==> src/rtl/regfile_dump_ctrl.sv <==
// Debug dump controller for register file read port 1: passes the decode address
// through when idle, otherwise walks all registers and streams each word LSB-first.
module regfile_dump_ctrl #(
  parameter int N_REGS = 32,
  parameter int ADDR_W = 5,
  parameter int DATA_W = 32
) (
  input  logic              i_clk,
  input  logic              i_rst,
  input  logic              i_start,
  input  logic              i_halted,
  input  logic [ADDR_W-1:0] i_id_read_register,
  output logic [ADDR_W-1:0] o_rf_read_register,
  input  logic [DATA_W-1:0] i_rf_read_data,
  output logic [7:0]        o_byte,
  output logic              o_byte_valid,
  input  logic              i_byte_ready,
  output logic              o_busy,
  output logic              o_done
);

  localparam int NBYTES = DATA_W / 8;
  localparam int BCNT_W = (NBYTES > 1) ? $clog2(NBYTES) : 1;
  localparam logic [BCNT_W-1:0] LAST_BYTE = BCNT_W'(NBYTES - 1);
  localparam logic [ADDR_W-1:0] LAST_REG  = ADDR_W'(N_REGS - 1);

  localparam logic [2:0] S_IDLE    = 3'd0;
  localparam logic [2:0] S_ISSUE   = 3'd1;
  localparam logic [2:0] S_CAPTURE = 3'd2;
  localparam logic [2:0] S_SEND    = 3'd3;
  localparam logic [2:0] S_DONE    = 3'd4;

  logic [2:0]        state;
  logic [ADDR_W-1:0] idx;
  logic [BCNT_W-1:0] bcnt;
  logic [DATA_W-1:0] sh;
  logic              hs;

  // Outputs decode straight from registered state, so valid never sees ready.
  assign o_byte_valid = (state == S_SEND);
  assign o_byte       = sh[7:0];
  assign o_busy       = (state != S_IDLE);
  assign o_done       = (state == S_DONE);
  assign hs           = o_byte_valid & i_byte_ready;

  // Zero-latency pass-through while idle; the dump owns the port otherwise.
  always_comb begin
    o_rf_read_register = i_id_read_register;
    if (state != S_IDLE) o_rf_read_register = idx;
  end

  always_ff @(posedge i_clk) begin
    if (i_rst) begin
      state <= S_IDLE;
      idx   <= '0;
      bcnt  <= '0;
      sh    <= '0;
    end else begin
      case (state)
        S_IDLE: begin
          if (i_start && i_halted) begin
            idx   <= '0;
            state <= S_ISSUE;
          end
        end
        S_ISSUE: state <= S_CAPTURE;
        S_CAPTURE: begin
          sh    <= i_rf_read_data;
          bcnt  <= '0;
          state <= S_SEND;
        end
        S_SEND: begin
          if (hs) begin
            sh   <= sh >> 8;
            bcnt <= bcnt + 1'b1;
            if (bcnt == LAST_BYTE) begin
              if (idx == LAST_REG) begin
                state <= S_DONE;
              end else begin
                idx   <= idx + 1'b1;
                state <= S_ISSUE;
              end
            end
          end
        end
        S_DONE:  state <= S_IDLE;
        default: state <= S_IDLE;
      endcase
    end
  end

endmodule

==> config.mk <==
export PLATFORM = asap7
export DESIGN_NAME = regfile_dump_ctrl
export DESIGN_NICKNAME = d
export VERILOG_FILES = /design/src/rtl/regfile_dump_ctrl.sv
export SDC_FILE = /design/constraint.sdc
export NUM_CORES = 1
export LEC_CHECK = 0
export BUFFER_PORTS_ARGS = -buffer_cell BUFx2_ASAP7_75t_R
export CORE_ASPECT_RATIO = 1.5
export CORE_MARGIN = 2.5
export CORE_UTILIZATION = 50
export CORNER = BC
export DETAILED_ROUTE_END_ITERATION = 8
export GPL_ROUTABILITY_DRIVEN = 0
export PLACE_DENSITY_LB_ADDON = 0.2
export RECOVER_POWER = 50
export SLEW_MARGIN = 15
export SYNTH_ARGS = -nofsm -noshare
export SYNTH_HDL_FRONTEND = slang
export SYNTH_SLANG_ARGS = --single-unit
==> constraint.sdc <==
# times in ps, capacitances in fF
create_clock -name i_clk -period 150 [get_ports i_clk]
set_input_delay 7.5 -clock i_clk [delete_from_list [all_inputs] [get_ports i_clk]]
set_output_delay 7.5 -clock i_clk [all_outputs]
set_load 0.5 [all_outputs]
Word-level counts from Yosys, hierarchy flattened --
Cells that the tools add are included.
Word-level totals: bits in read-only memories 0, output and inout port bits 16, word-level logic and storage cells 40, bits in latches 0, memories 0, input port bits 42, bits in writable memories 0, register bits 42
Operators by class: equal/unequal tests 10, $add $sub $neg 2, div/mod/pow operators 0, mux-type cells 15, shifts and indexed selects 0, multiply operators 0, order comparisons 0, reductions and logical operators 8, bitwise logic cells 1
Operators by type and width (count):
- 32-bit one-hot mux with 2 select lines | 1
- 32-bit two-way mux | 1
- 5-bit two-way mux | 5
- 3-bit two-way mux | 4
- 3-bit one-hot mux with 4 select lines | 1
- 5-bit one-hot mux with 2 select lines | 1
- 3-bit by 2-bit == test with 1-bit output (second input constant) | 2
- 5-bit by 1-bit adder with 5-bit output (second input constant) | 1
- 5-bit == test (second input constant) | 1
- 5-bit AND reduction | 1
- 2-bit by 1-bit inequality test with 1-bit output (second input constant) | 2
- 2-bit inequality test (second input constant) | 2
- 2-bit one-hot mux with 2 select lines | 1
- 2-bit nonzero test | 2
- 3-bit by 1-bit == test with 1-bit output (second input constant) | 1
- 3-bit == test (second input constant) | 1
- 3-bit logical NOT | 1
- 3-bit AND reduction | 1
- 3-bit nonzero test | 1
- 2-bit by 1-bit adder with 2-bit output (second input constant) | 1
- 2-bit == test (second input constant) | 1
- 2-bit two-way mux | 1
- 2-bit AND reduction | 1
- 1-bit bitwise AND | 1
- 1-bit logical AND | 1

Logic depth before layout (Yosys ltp) --
Gate-level depths: netlist of run 1.
depth in word-level cells 5, gate-level depth with buffers 7, gate-level depth less buffers 5

Worst setup path before layout of run 1 --
No wires, ideal clock.
kind register to register, from register state[2], to register idx[2], required time 134.7 ps, library setup time 15.3 ps, slack -19.3 ps, path buffers 1, clock period less this slack 169.3 ps, stages on the path, launching flop included 7, arrival time 154.1 ps, cell sequence DFFHQNx1 BUFx6f INVx5 OR3x2 INVx4 AND5x2 AO221x2
Between the ends: longest elaborated chain between the ends 4, elaborated cells on any way between the ends 10, those cells by class 5 x eq/ne; 1 x mux; 1 x bitwise; 3 x reduce/logical
Ends and longest elaborated chain:
- start: declaration | line 33 | logic [2:0] state;
- start signal: assignment | line 54 | state <= S_IDLE;
- start signal: assignment | line 63 | state <= S_ISSUE;
- start signal: assignment | line 66 | S_ISSUE: state <= S_CAPTURE;
- 3-bit by 2-bit == test with 1-bit output | line 40, 59
- 1-bit bitwise AND | line 44 | assign hs = o_byte_valid & i_byte_ready;
- 2-bit by 1-bit inequality test with 1-bit output (no source line)
- 5-bit AND reduction (no source line)
- end signal: assignment | line 80 | idx <= idx + 1'b1;
- end: declaration | line 34 | logic [ADDR_W-1:0] idx;
Parallel ways exist; a longest one is shown, timed or not. A chain may end at the register's enable or synchronous reset.

Final worst setup path of run 1 --
from register state[2], to output port o_byte_valid
Between the ends: longest elaborated chain between the ends 1
Ends and longest elaborated chain:
- 3-bit by 2-bit == test with 1-bit output | line 40 | assign o_byte_valid = (state == S_SEND);
- end: declaration | line 16 | output logic o_byte_valid,
No other way between the ends.

==> flow_summary.json, run 1 <==
{
  "status": "finished with violations",
  "violations": "negative setup slack",
  "clk_pin_slew_ps": 31,
  "total_power_mw": 1.07,
  "antenna_left": 0,
  "layout_commonest_cell": "BUFx2",
  "synthAdderAreaFrac_pct": 0,
  "ys_ff_latch": 42,
  "netlist_instances": 282,
  "path_cells": "BUFx6f > BUFx6f > INVx6 > OR3x2 > INVx4 > BUFx6f > BUFx6f",
  "synth_comb_area_leader": "compound AO/OA/AOI/OAI gates",
  "drt-pass1-iter-count": 4,
  "grt_first_pass_wirelength_mm": 1.45,
  "drt-total-wl_um": 932,
  "numCtsBuffers": 5,
  "drv_slew": 0,
  "drive_above_1_share_pct": 53.8,
  "layout_common_cells": "BUFx2, INVx1, DFFHQNx1",
  "fmax_mhz": 5390,
  "worstPathMaxFanout": 5,
  "routed_via_density": 6.27,
  "critPathSlowestCell": "DFFHQNx1",
  "cts_tree": "done",
  "synth_compound_area_share_pct": 29.8,
  "synth_cell_types": 32,
  "placed_cells": 415,
  "maxSlewHeadroom_pct": 81.7,
  "root_buffer": "BUFx2",
  "synthFlopType": "DFFHQNx1",
  "num_io_pins": 58,
  "row_count": 37,
  "yosysWarnings": 1,
  "p_leak_nw": 32.0,
  "seq_area_frac_synth_pct": 34.5,
  "grt_max_degree": 33,
  "start_kind": "register",
  "diodes": 0,
  "seq_area_um2": 12.2,
  "nets": 450,
  "post-route-period-util_pct": 124,
  "grt_pass1_vias": 2947,
  "coreArea_um2": 68.0,
  "vdd_drop_max_mv": 5.01,
  "ys_async_sr_fraction_pct": 0,
  "hold_path_class": "in -> reg",
  "drt-initial-drc-count": 72,
  "finalHoldViolations": 0,
  "fin_tns_setup_ps": -1193,
  "finalCriticalPeriod_ps": 186,
  "drv_cap": 0,
  "die_height_um": 15.3,
  "grt_overflow": 0,
  "endpoint_kind": "output pin",
  "die_area_um2": 182,
  "crit_buf_inv": 6,
  "required_ps": 143,
  "finalSetupViolCount": 49,
  "portBuffers": 57,
  "syn_avg_cell_area_um2": 0.126,
  "rsz0062_at_grt": "yes",
  "critPathTopFamily": "buffers and inverters",
  "track_usage_pct": 6.25,
  "die_w_um": 11.9,
  "routedWlPerCell_um": 1.93,
  "start_util_pct": 52.2,
  "area_growth_pct": 39.1,
  "cts_buffer_depth": 2,
  "htree_levels": 2,
  "max_stage_delay_ps": 43,
  "clk_latency_ps": 42,
  "cp_common_cell": "BUFx6f",
  "vias": 3030,
  "drcViolationCount": 0,
  "clock_skew_ps": 4.29,
  "multi_input_area_um2": 18.9,
  "syn_nets": 324,
  "syn-cell-area_um2": 35.5,
  "cts.sinks": 42,
  "power_density_mw_per_mm2": 21800,
  "critPathKind": "reg -> out",
  "final_cells": 483,
  "critical_path_arrival_ps": 178,
  "tightest_slew_ps": 58.4,
  "synth-xor-area-share_pct": 0,
  "dpl.hpwl_um": 651,
  "synthSimpleGateAreaFrac_pct": 21.3,
  "num-fill-cells": 347,
  "setup_ws_ps": -35.5
}
## cells by family after synthesis
| family | Yosys count |
|---|---|
| buffers and inverters | 86 |
| flip-flops | 42 |
| AO/OA/AOI/OAI | 79 |
| AND/OR/NAND/NOR | 75 |
## cell type report
type / count / area share (%)
Multi-Input combinational cell: 157 / 38.4
Clock buffer: 6 / 0.975
Sequential cell: 42 / 24.8
Inverter: 54 / 5.14
Timing Repair Buffer: 148 / 26.0
Tap cell: 74 / 4.37
Clock inverter: 2 / 0.296
## worst reg2reg max path, stage by stage (launching register included)
cell	delay [ps]
DFFHQNx1	43
BUFx6f	15
BUFx6f	13
INVx6	6
OR3x2	29
INVx4	8
BUFx6f	14
AND5x2	23
AO221x2	23
## state kept, by name (all words and copies together) (netlist names)
signal  cells
idx         5
bcnt        2
sh         32
state       3
## through the flow
step	area [um2]	setup WS, ps	util, %	hold slack, ps
4_1_cts	48.8	-36.1	71.7	3.10
3_5_place_dp	42.7	-22.2	62.8	33.6
2_1_floorplan	35.6	-16.1	-	17.0
5_1_grt	49.3	-42.1	72.6	3.09
3_3_place_gp	42.7	-20.0	62.8	33.6
6_report	49.3	-35.5	72.6	3.64
## Yosys cell counts (2+ instances only)
cell type,number,share of area (%)
AND2x2,12,3.0
OR5x1,2,0.66
OR4x1,27,7.8
BUFx6f,2,0.82
OR2x2,3,0.74
OAI21x1,3,0.99
AND4x1,5,1.4
AND3x1,4,0.99
BUFx3,7,1.7
NOR2x1,7,1.7
AOI211x1,24,12
OA33x2,2,0.82
OA211x2,28,9.2
DFFHQNx1,42,35
BUFx2,22,4.5
OR3x1,8,2.0
NAND2x1,2,0.49
AO21x1,10,2.5
INVx1,51,6.3
AO22x1,8,3.0
AND5x1,2,0.66
## worst paths after layout
| check | to | start | depth (start not counted) | slack [ps] |
|---|---|---|---|---|
| worst max-delay path | o_byte_valid | state[2] | 7 | -36 |
| worst min-delay path | sh[7] | i_rf_read_data[7] | 5 | 4 |
| worst max register to register | idx[2] | state[2] | 8 | -33 |
| worst min register to register | sh[9] | sh[9] | 1 | 41 |
## layer usage
metal / GRT usage, % / vias to the layer above / wire (um)
M5: 3.16 / 0 / 68
M1: - / 1260 / -
M6: 0 / 0 / 0
M4: 2.64 / 38 / 91
M2: 11.4 / 1565 / 306
M3: 13.2 / 167 / 465
M7: 0 / - / 0
## where the power goes
part	switching, mW	internal (mW)
clock network	0.148	0.0689
logic	0.156	0.196
registers	0.0255	0.479
## repair_timing
item / in CTS / in global routing
cloned: 6 / 0
setup buffers: 9 / 1
endpoints found under the setup margin: 48 / 49
gates resized for setup: 32 / 13
hold endpoints to repair: 36 / 0
pin swaps: 11 / 9
hold buffers: 44 / 0
(Power assumes the default switching activity.)
==> run 2: changes to the inputs <==
- CORE_MARGIN: 2.5 -> 1
==> run 2 against run 1 <==
Net effect: the flow still finishes with violations (negative setup slack); count of clock-buffer cells in the layout up 2; via count increased by 7.2%; worst setup slack gained 2.7 ps; sequential power is essentially flat; largest cell class unchanged.
==> flow_summary.json, run 2 (same netlist as run 1, synthesis figures left out) <==
{
  "die_height_um": 12.3,
  "num_io_pins": 58,
  "drv_slew": 0,
  "critPathSlowestCell": "DFFHQNx1",
  "worstPathMaxFanout": 3,
  "cts.sinks": 42,
  "cts_buffer_depth": 2,
  "die_area_um2": 109,
  "root_buffer": "BUFx2",
  "row_count": 37,
  "maxSlewHeadroom_pct": 76.4,
  "cts_tree": "done",
  "clk_pin_slew_ps": 31,
  "clockPowerShare_pct": 22.2,
  "die_w_um": 8.88,
  "critical_path_arrival_ps": 175,
  "post-route-period-util_pct": 122,
  "routed_via_density": 6.67,
  "htree_levels": 2,
  "vias": 3247,
  "drv_cap": 0,
  "drt-pass1-iter-count": 4,
  "cp_common_cell": "BUFx6f",
  "regMostFlops": "sh",
  "clk_latency_ps": 41,
  "violations": "negative setup slack",
  "track_usage_pct": 10.7,
  "dp_slack_ps": -23.1,
  "dr_wl_m4_um": 89,
  "grt_max_degree": 33,
  "diodes": 0,
  "drt-total-wl_um": 951,
  "portBuffers": 57,
  "routedWlPerCell_um": 1.95,
  "intPower_uw": 827,
  "grt_overflow": 0,
  "power_switching_uw": 340,
  "m3_length_um": 504,
  "hold_path_class": "in -> reg",
  "layout_commonest_cell": "BUFx2",
  "swShare_pct": 29.1,
  "clock_skew_ps": 4.79,
  "finalCriticalPeriod_ps": 183,
  "drt-initial-drc-count": 43,
  "critPathKind": "reg -> out",
  "start_util_pct": 52.2,
  "start_kind": "register",
  "drive_above_1_share_pct": 56.4,
  "largest_register_ffs": 32,
  "p_leak_nw": 35.3,
  "power_density_mw_per_mm2": 22700,
  "antenna_left": 0,
  "status": "finished with violations",
  "endpoint_kind": "output pin",
  "max_stage_delay_ps": 51,
  "wl_m2_um": 314,
  "p_comb_share_pct": 34.4,
  "vdd_drop_max_mv": 5.07,
  "setup_ws_ps": -32.8,
  "tightest_slew_ps": 75.4,
  "area_growth_pct": 45.0,
  "dpl.hpwl_um": 551,
  "p_seq_share_pct": 43.4,
  "critPathTopFamily": "buffers and inverters",
  "drcViolationCount": 0,
  "top_regs": "sh x32, idx x5, state x3",
  "rsz0062_at_grt": "yes",
  "hold_ws_ps": 3.27,
  "finalHoldViolations": 0,
  "numCtsBuffers": 5,
  "grt_pass1_vias": 3142,
  "path_cells": "BUFx6f > OR3x2 > INVx4 > BUFx6f > BUFx6f",
  "layout_common_cells": "BUFx2, INVx1, DFFHQNx1",
  "finalSetupViolCount": 48,
  "nets": 454,
  "crit_buf_inv": 4,
  "required_ps": 143,
  "num-fill-cells": 312,
  "grt_first_pass_wirelength_mm": 1.49,
  "fmax_mhz": 5470,
  "coreArea_um2": 68.0
}
-- run 2: cell count changes in the layout (fill, tap and decap cells not counted), sizes merged --
| cell | change |
|---|---|
| BUF | +5 |
| INV | -2 |
| OR3 | +1 |
-- run 2: final timing paths --
path,end,start,slack (ps),cells past startpoint
min reg2reg,sh[14],sh[14],41,1
max,o_byte_valid,state[1],-33,5
min,sh[24],i_rf_read_data[24],3,4
max reg2reg,sh[10],state[1],-29,6
-- run 2: area by class of cell --
type | count | area [um2] | area share, %
clock buffer | 8 | 0.787 | 1.53
timing repair buffer | 151 | 14.4 | 28.1
tap | 74 | 2.16 | 4.20
multi-input combinational | 158 | 19.2 | 37.4
sequential | 42 | 12.3 | 23.9
inverter | 54 | 2.52 | 4.91
-- run 2: layer usage --
layer / up-vias / track usage (%) / part of all wire (%)
M1: 1270 / - / -
M2: 1714 / 21.0 / 33
M3: 219 / 24.3 / 53
M4: 44 / 3.27 / 9.4
M5: 0 / 3.22 / 4.4
M6: 0 / 0 / 0
M7: - / 0 / 0
-- run 2: metrics by stage --
stage	cell area [um2]	cells	setup TNS (ps)	util (%)	total power, mW
floorplan	35.6	282	-320	-	0.715
detailed placement	42.2	411	-731	62.0	0.781
CTS	50.4	481	-982	74.2	1.14
finish	51.4	487	-1159	75.7	1.17
global route	51.4	487	-1261	75.7	1.19
global placement	42.2	411	-696	62.0	0.780
-- run 2: what timing repair did --
action	4_1_cts	5_1_grt
hold endpoints to repair	35	5
pin swaps	38	14
resized for setup	62	15
hold buffers	37	5
cloned	10	1
endpoints found under the setup margin	49	48
setup buffers	15	0
-- run 2: worst min-delay path: cells and delay by family --
| kind | cells | cell delay [ps] |
|---|---|---|
| and+or+nand+nor | 1 | 13 |
| AOI/OAI and AO/OA | 1 | 14 |
| buffers and inverters | 2 | 23 |
-- run 2: power by group through the flow --
stage / registers (mW) / clock network, mW / logic (mW)
after global placement: 0.524 / 0 / 0.255
after global routing: 0.508 / 0.270 / 0.415
after CTS: 0.506 / 0.257 / 0.378
after detailed placement: 0.524 / 0 / 0.257
after floorplan: 0.517 / 0 / 0.197
final: 0.507 / 0.259 / 0.402
==> run 3: changes to the inputs <==
- BUFFER_PORTS_ARGS: -buffer_cell BUFx2_ASAP7_75t_R -> not set
- CORE_UTILIZATION: 50 -> 63
- DONT_BUFFER_PORTS: not set -> 1
- HOLD_SLACK_MARGIN: not set -> 8.0
- clock period: 150 -> 177 ps (I/O delays scaled with it)
==> run 3 against run 2 <==
Net effect: the run still ends with negative setup slack unresolved; clock power shrank 28%; highest routed layer unchanged; sequential power shrank 16%; hold slack gained 4.6 ps; sequential share of layout area grew 2.3 points; critical path type unchanged; cell count shrank 5.3%; first-iteration DRC count grew 140%; worst setup slack gained 27 ps; count of clock-buffer cells in the layout shrank 2.
==> flow_summary.json, run 3 (same netlist as run 1, synthesis figures left out) <==
{
  "status": "finished with violations",
  "violations": "negative setup slack",
  "maxSlewHeadroom_pct": 58.3,
  "dr_wl_m4_um": 78,
  "crit_buf_inv": 1,
  "layout_commonest_cell": "BUFx2",
  "finalSetupViolCount": 3,
  "p_leak_nw": 28.9,
  "fmax_mhz": 5480,
  "critical_path_arrival_ps": 174,
  "cp.depth": 4,
  "drcViolationCount": 0,
  "coreArea_um2": 53.9,
  "nets": 436,
  "startpoint": "state[2]",
  "numCtsBuffers": 5,
  "antenna_left": 0,
  "layout_common_cells": "BUFx2, INVx1, DFFHQNx1",
  "root_buffer": "BUFx2",
  "drt-initial-drc-count": 105,
  "finalCriticalPeriod_ps": 183,
  "diodes": 0,
  "grt_first_pass_wirelength_mm": 1.35,
  "wl_m2_um": 285,
  "dpl.hpwl_um": 483,
  "num-fill-cells": 191,
  "num_io_pins": 58,
  "portBuffers": 0,
  "reg2reg_depth": 6,
  "routed_via_density": 6.87,
  "grt_overflow": 0,
  "critPathSlowestCell": "DFFHQNx2",
  "die_area_um2": 90.9,
  "required_ps": 168,
  "critPathTopFamily": "flip-flops",
  "endpoint_kind": "output pin",
  "cts.sinks": 42,
  "drive_above_1_share_pct": 51.4,
  "critPathKind": "reg -> out",
  "m3_length_um": 504,
  "post-route-period-util_pct": 103,
  "start_util_pct": 65.8,
  "clock_skew_ps": 5.25,
  "die_height_um": 11.2,
  "grt_pass1_vias": 3013,
  "drv_cap": 0,
  "worstPathMaxFanout": 7,
  "die_w_um": 8.13,
  "clk_latency_ps": 43,
  "drt-pass1-iter-count": 4,
  "min_path_cells": 5,
  "fin_util_pct": 87.0,
  "hold_path_class": "in -> reg",
  "final_cells": 461,
  "max_stage_delay_ps": 59,
  "placed_cells": 335,
  "row_count": 33,
  "vias": 3169,
  "cts_buffer_depth": 2,
  "regMostFlops": "sh",
  "setup_ws_ps": -5.63,
  "routed.top_layer": "M5",
  "path_cells": "AND3x4 > BUFx6f > AND2x2 > AO21x1",
  "rsz0062_at_grt": "yes",
  "top_regs": "sh x32, idx x5, state x3",
  "clk_pin_slew_ps": 32,
  "drt-total-wl_um": 916,
  "drv_slew": 0,
  "power_density_mw_per_mm2": 18900,
  "tightest_slew_ps": 134,
  "start_kind": "register",
  "htree_levels": 2,
  "cts_tree": "done",
  "routedWlPerCell_um": 1.99,
  "area_growth_pct": 32.2,
  "vdd_drop_max_mv": 4.28,
  "track_usage_pct": 11.5,
  "grt_max_degree": 34,
  "largest_register_ffs": 32,
  "hp-start": "i_rf_read_data[17]",
  "finalHoldViolations": 0,
  "hold_ws_ps": 7.86,
  "reg2reg_from": "state[0]"
}
-- run 3: final timing paths --
| kind | to | slack [ps] |
|---|---|---|
| setup / recovery | o_rf_read_register[0] | -6 |
| hold / removal | sh[17] | 8 |
| setup reg to reg | sh[9] | 0.03 |
| hold reg to reg | sh[15] | 42 |
-- run 3: repair_timing --
item	4_1_cts	5_1_grt
hold endpoints to repair	42	5
hold buffers	101	3
cloned	0	3
endpoints found under the setup margin	28	41
setup buffers	6	6
resized for setup	7	7
pin swaps	1	3
-- run 3: cell type report --
| type | count | area [um2] | share of cell area, % |
|---|---|---|---|
| clock buffers | 6 | 0.481 | 1.03 |
| repair buffers | 136 | 11.1 | 23.8 |
| clock inverters | 2 | 0.146 | 0.311 |
| multi-input cells | 155 | 18.5 | 39.4 |
| flip-flops and latches | 42 | 12.3 | 26.2 |
| well taps | 66 | 1.92 | 4.10 |
| inverters | 54 | 2.48 | 5.29 |
-- run 3: worst register-to-register path, stage by stage (launching register included) --
cell      delay, ps
DFFHQNx1         44
BUFx6f           18
BUFx6f           15
NOR2x1            9
OR3x2            38
BUFx6f           24
AOI211x1         17
-- run 3: power by group --
| group | total [mW] | internal, mW | switching, mW | leakage [nW] |
|---|---|---|---|---|
| logic | 0.271 | 0.144 | 0.127 | 21.6 |
| registers | 0.428 | 0.406 | 0.0217 | 6.91 |
| clock network | 0.186 | 0.0585 | 0.128 | 0.402 |
-- run 3: per-stage QoR --
step                      power, mW  instance area [um2]  setup slack, ps  setup TNS, ps
after floorplan               0.605                 35.5             7.65              0
after global placement        0.609                 36.8             1.17              0
after detailed placement      0.610                 36.8            -1.05          -1.05
after CTS                     0.856                 45.7            -1.79          -9.66
after global routing          0.902                 46.9            -8.06          -34.2
final                         0.885                 46.9            -5.63          -15.8
-- run 3: metal layers --
| metal | track usage (%) | vias to the layer above |
|---|---|---|
| M1 | - | 1226 |
| M2 | 21.8 | 1673 |
| M5 | 4.23 | 0 |
| M3 | 26.3 | 223 |
| M4 | 3.26 | 47 |
| M6 | 0 | 0 |
| M7 | 0 | - |
